**src/rtl/exp_ctrl.sv**
```systemverilog
// Experiment sequencer: primes the rng -> div_3 -> sum_3 datapath, accumulates
// TRIALS samples per experiment and reports sum/mean/index for NUM_EXP experiments.
module exp_ctrl #(
    parameter int DATA_W   = 8,
    parameter int TRIALS   = 16,
    parameter int NUM_EXP  = 11,
    parameter int PIPE_LAT = 3,
    parameter int ACC_W    = 12
) (
    input  logic                        clk,
    input  logic                        rst,
    input  logic                        start,
    input  logic [DATA_W-1:0]           sum_val,
    output logic                        rng_en,
    output logic                        busy,
    output logic                        exp_valid,
    output logic [3:0]                  exp_idx,
    output logic [ACC_W-1:0]            exp_sum,
    output logic [DATA_W-1:0]           exp_mean,
    output logic [$clog2(TRIALS):0]     trial_cnt,
    output logic                        done,
    output logic [2:0]                  state_dbg
);

    localparam int LOG_T = $clog2(TRIALS);
    localparam int PW    = (PIPE_LAT > 1) ? $clog2(PIPE_LAT) : 1;

    generate
        if (ACC_W < DATA_W + LOG_T) begin : g_acc_too_narrow
            $error("exp_ctrl: ACC_W must be at least DATA_W + log2(TRIALS)");
        end
        if ((1 << LOG_T) != TRIALS || TRIALS < 2) begin : g_trials_bad
            $error("exp_ctrl: TRIALS must be a power of two and at least 2");
        end
        if (NUM_EXP < 1 || NUM_EXP > 16) begin : g_num_exp_bad
            $error("exp_ctrl: NUM_EXP must be in 1..16");
        end
        if (PIPE_LAT < 1) begin : g_pipe_lat_bad
            $error("exp_ctrl: PIPE_LAT must be at least 1");
        end
    endgenerate

    typedef enum logic [2:0] {
        S_IDLE  = 3'd0,
        S_PRIME = 3'd1,
        S_RUN   = 3'd2,
        S_EMIT  = 3'd3,
        S_DONE  = 3'd4
    } state_t;

    state_t                state_q, state_d;
    logic                  start_q;
    logic                  armed_q;
    logic [PW-1:0]         prime_q;
    logic [ACC_W-1:0]      acc_q;
    logic [3:0]            idx_q;
    logic                  start_rise;
    logic                  last_trial;
    logic                  last_exp;

    // armed_q blocks a start that is already high when reset releases from
    // being mistaken for a rising edge.
    assign start_rise = start & ~start_q & armed_q;
    assign last_trial = (trial_cnt == ($clog2(TRIALS)+1)'(TRIALS - 1));
    assign last_exp   = (idx_q == 4'(NUM_EXP - 1));

    // exp_valid is a bare one-cycle strobe with no ready: consumers must
    // capture exp_idx/exp_sum/exp_mean in the cycle it is high.
    assign busy      = (state_q == S_PRIME) || (state_q == S_RUN) || (state_q == S_EMIT);
    assign rng_en    = busy;
    assign done      = (state_q == S_DONE);
    assign state_dbg = state_q;

    always_comb begin
        state_d = state_q;
        case (state_q)
            S_IDLE:  if (start_rise) state_d = S_PRIME;
            S_PRIME: begin
                if (!start)                             state_d = S_IDLE;
                else if (prime_q == PW'(PIPE_LAT - 1))  state_d = S_RUN;
            end
            S_RUN: begin
                if (!start)          state_d = S_IDLE;
                else if (last_trial) state_d = S_EMIT;
            end
            S_EMIT: begin
                if (!start)        state_d = S_IDLE;
                else if (last_exp) state_d = S_DONE;
                else               state_d = S_RUN;
            end
            S_DONE:  if (!start) state_d = S_IDLE;
            default: state_d = S_IDLE;
        endcase
    end

    always_ff @(posedge clk) begin
        if (rst) begin
            state_q   <= S_IDLE;
            start_q   <= 1'b0;
            armed_q   <= 1'b0;
            prime_q   <= '0;
            acc_q     <= '0;
            idx_q     <= '0;
            trial_cnt <= '0;
            exp_valid <= 1'b0;
            exp_idx   <= '0;
            exp_sum   <= '0;
            exp_mean  <= '0;
        end else begin
            state_q   <= state_d;
            start_q   <= start;
            if (!start) armed_q <= 1'b1;
            exp_valid <= 1'b0;
            prime_q   <= (state_q == S_PRIME) ? prime_q + 1'b1 : '0;

            case (state_q)
                S_IDLE: begin
                    acc_q     <= '0;
                    trial_cnt <= '0;
                    if (start_rise) idx_q <= '0;
                end
                S_RUN: begin
                    if (start) begin
                        acc_q     <= acc_q + ACC_W'(sum_val);
                        trial_cnt <= trial_cnt + 1'b1;
                    end else begin
                        acc_q     <= '0;
                        trial_cnt <= '0;
                    end
                end
                S_EMIT: begin
                    // The sample presented during EMIT is intentionally dropped.
                    acc_q     <= '0;
                    trial_cnt <= '0;
                    if (start) begin
                        exp_sum   <= acc_q;
                        exp_mean  <= DATA_W'(acc_q >> LOG_T);
                        exp_idx   <= idx_q;
                        exp_valid <= 1'b1;
                        if (!last_exp) idx_q <= idx_q + 4'd1;
                    end
                end
                default: ;
            endcase
        end
    end

endmodule

```
**config.mk**
```make
export PLATFORM = asap7
export DESIGN_NAME = exp_ctrl
export DESIGN_NICKNAME = d
export VERILOG_FILES = /design/src/rtl/exp_ctrl.sv
export SDC_FILE = /design/constraint.sdc
export NUM_CORES = 1
export LEC_CHECK = 0
export ABC_CLOCK_PERIOD_IN_PS = 630
export BUFFER_PORTS_ARGS = -buffer_cell BUFx2_ASAP7_75t_R
export CAP_MARGIN = 20
export CORE_MARGIN = 1
export CORE_UTILIZATION = 30
export CORNER = BC
export DETAILED_ROUTE_END_ITERATION = 10
export GPL_TIMING_DRIVEN = 0
export PLACE_DENSITY_LB_ADDON = 0.08
export SYNTH_ARGS = -nofsm -noshare
export SYNTH_HDL_FRONTEND = slang
export SYNTH_SLANG_ARGS = --single-unit
```
**constraint.sdc**
```tcl
# times in ps, capacitances in fF
create_clock -name clk -period 630 [get_ports clk]
set_clock_uncertainty 5 [all_clocks]
set_input_delay 94.5 -clock clk [delete_from_list [all_inputs] [get_ports clk]]
set_output_delay 94.5 -clock clk [all_outputs]
set_load 5 [all_outputs]
```
==> flow_summary.toml <==
[global_route]
grt_start_max_net_pins = 15
wire_length_of_the_first_global_routing_pass_mm = 1.27
grt_pass1_vias = 2582
total_grt_overflow = 0
grtUsageTotal = 0.0563

[yosys]
synth_compound_gate_area_share = 0.224
synth_warnings = 1
synthesized_area_um2 = 38.3
avgSynthCellArea_um2 = 0.124
post_synth_num_cell_types = 42
syn_nets = 321
synth_fa_ha_area_frac = 0.00343
synth_comb_area_leader = "simple AND/OR/NAND/NOR gates"
synth.yosys.seq_area_share = 0.343
synth-xor-area-share = 0.0468
number_of_synthesized_register_bits = 45
syn-instance-count = 310
area_share_of_and_or_nand_nor_cells_after_synthesis = 0.271

[cts]
hold_buffers = 0
numCtsBuffers = 5
cts_tree = "done"
ctsRootBufferMaster = "BUFx4_ASAP7_75t_R"
post_cts_resize_count = 0
clock_sink_count = 45
insertion_delay_ps = 44
post-cts-setup-buffers = 0
htree_num_levels = 2
clk_path_buf_depth = 2
clk_pin_slew_ps = 21

[routing]
post-route-drc-count = 0
m4WireLength_um = 49
drt_wl_total_um = 797
initialDrtViolationCount = 59
post_drt_via_cell_ratio = 6.17
drt_pass_1_iters = 3
route.detailed.wl_per_inst_um = 1.80
m3_wirelength_um = 347
drt-m2-wl_um = 373
antenna_violating_nets_post_route = 0
routed-via-count = 2725

[power]
ir_worst_vdd_mv = 2.35
cellPowerDensity_nw_per_um2 = 7710
post-layout-total-power_mw = 0.343
p_leak_nw = 30.5

[finish]
final-instance-count-excl-fill = 442
area.growth.synth_to_final_pct = 16.2
mostFrequentLayoutCell = "BUFx2_ASAP7_75t_R"
design_area_um2 = 44.5
drive_gt1_frac = 0.481
diodes = 0
final_nets = 370
layout_common_cells = "61 x BUFx2_ASAP7_75t_R, 45 x DFFHQNx1_ASAP7_75t_R, 40 x INVx1_ASAP7_75t_R"

[outcome]
run_status = "completed"

[setup_path]
cpMostUsedCell = "BUFx2_ASAP7_75t_R"
timing.critical_path.fanout_max = 9
delay_of_the_slowest_cell_on_the_worst_path_ps = 39
critical_path.startpoint_type = "flip-flop"
critical_path_required_ps = 531
timing_worst_setup_path_type = "reg -> out"
worstSetupEndpointType = "output port"
crit_chain = "BUFx4f > NAND2x2 > AND2x2 > BUFx2 > BUFx2"
timing.critical_path.arrival_ps = 166
critical-path-top-delay-family = "buffers and inverters"
cp_num_buf_inv = 3
crit_path_top_delay_cell = "DFFHQNx1_ASAP7_75t_R"

[floorplan]
die_h_um = 13.3
fp.coreArea_um2 = 124
boundaryPins = 47
die-area_um2 = 177
effective_utilization_at_floorplan = 0.308
num_rows = 41
die_x_um = 13.3

[timing]
setup_violations = 0
final.setup.tns_ps = 0
grt_setup_unrepaired = "false"
hold_violations = 0
share_of_the_clock_period_used_by_the_worst_path = 0.421
measured_slew_at_the_worst_slew_check_pin_ps = 48.0
whs_ps = 36.2
pins_over_their_slew_limit = 0
maxClockFrequency_mhz = 3770
period_minus_slack_ps = 265
slew_headroom = 0.850

[placement]
port_buffers = 42
dp_cells = 434
placed_area_um2 = 43.8
globalplace.congestion = 0.505
dp_hpwl_um = 593

[job]
cap_viol_max_count = 0

[hold_path]
worstHoldPathType = "reg -> reg"
layer usage:
metal | vias up | track usage | part of all wire
M4 | 33 | 0.0199 | 0.061
M7 | - | 0 | 0
M1 | 1125 | - | -
M5 | 0 | 0.0209 | 0.034
M2 | 1456 | 0.139 | 0.47
M6 | 0 | 0 | 0
M3 | 111 | 0.0988 | 0.44
final timing paths:
| check | startpoint | slack (ps) | cells past startpoint | to |
|---|---|---|---|---|
| worst min register to register | acc_q[6] | 36 | 1 | acc_q[6] |
| worst max-delay path | state_dbg[1] | 365 | 5 | rng_en |
| worst max register to register | state_dbg[1] | 414 | 8 | idx_q[2] |
| worst min-delay path | acc_q[6] | 36 | 1 | acc_q[6] |
final cells by class:
| cell class | count | area, µm² |
|---|---|---|
| fillers | 631 | 79.8 |
| multi-input cells | 194 | 20.9 |
| flip-flops and latches | 45 | 13.1 |
| repair buffers | 42 | 3.06 |
| well taps | 82 | 2.39 |
| inverters | 47 | 2.22 |
| plain buffers | 24 | 2.10 |
| clock buffers | 6 | 0.583 |
| clock inverters | 2 | 0.175 |
flip-flops by register name, indices dropped and copies added, names as in the netlist:
register and flops:
prime_q 2, state_dbg 3, acc_q 12, exp_valid 1
idx_q 4, exp_sum 12, trial_cnt 5, armed_q 1
start_q 1, exp_idx 4
synth_stat cells (all sizes together):
cell type | count | share of area
OR5 | 1 | 0.0030
AND2 | 16 | 0.038
AND4 | 9 | 0.024
NOR3 | 1 | 0.0042
XOR2 | 2 | 0.0084
AOI221 | 2 | 0.011
OA21 | 14 | 0.037
AO32 | 2 | 0.0061
AO22 | 3 | 0.011
OAI22 | 1 | 0.0038
AO31 | 2 | 0.012
BUF | 24 | 0.055
OR4 | 2 | 0.0053
DFFHQN | 45 | 0.34
OR2 | 19 | 0.043
OR3 | 12 | 0.027
AOI21 | 4 | 0.012
INV | 47 | 0.058
AND3 | 13 | 0.030
AOI211 | 2 | 0.0091
OA31 | 1 | 0.0057
AND5 | 1 | 0.0030
NOR2 | 9 | 0.021
AO221 | 2 | 0.0084
OA211 | 24 | 0.073
NAND2 | 27 | 0.063
AO21 | 7 | 0.016
MAJ | 1 | 0.0034
OAI21 | 6 | 0.018
NAND3 | 2 | 0.0084
XNOR2 | 9 | 0.038
worst reg2reg max path, stage by stage, from the launching register on:
cell and delay [ps]:
DFFHQNx1_ASAP7_75t_R 39, BUFx4f_ASAP7_75t_R 19, NAND2x2_ASAP7_75t_R 15, OR2x2_ASAP7_75t_R 22, NOR2x1_ASAP7_75t_R 19, OR3x1_ASAP7_75t_R 29, OR2x2_ASAP7_75t_R 24, XOR2x2_ASAP7_75t_R 26
AND2x2_ASAP7_75t_R 14
where the power goes:
| group | switching (mW) | internal, mW |
|---|---|---|
| clock | 0.0398 | 0.0234 |
| combinational | 0.0822 | 0.0670 |
| sequential | 0.00709 | 0.124 |
cells by family (layout without fill, tap and decap cells):
| family | Yosys count | count (layout) |
|---|---|---|
| AO/OA/AOI/OAI | 70 | 70 |
| XOR/XNOR | 11 | 11 |
| adder cells (fa/ha/maj) | 1 | 1 |
| buffers and inverters | 71 | 121 |
| flip-flops | 45 | 45 |
| AND/OR/NAND/NOR | 112 | 112 |
per-stage QoR:
stage,worst slack [ps],util
floorplan,365,-
global placement,350,0.352
detailed placement,350,0.352
CTS,364,0.358
global route,359,0.358
finish,365,0.358
Power figures use the tool's default switching activity.
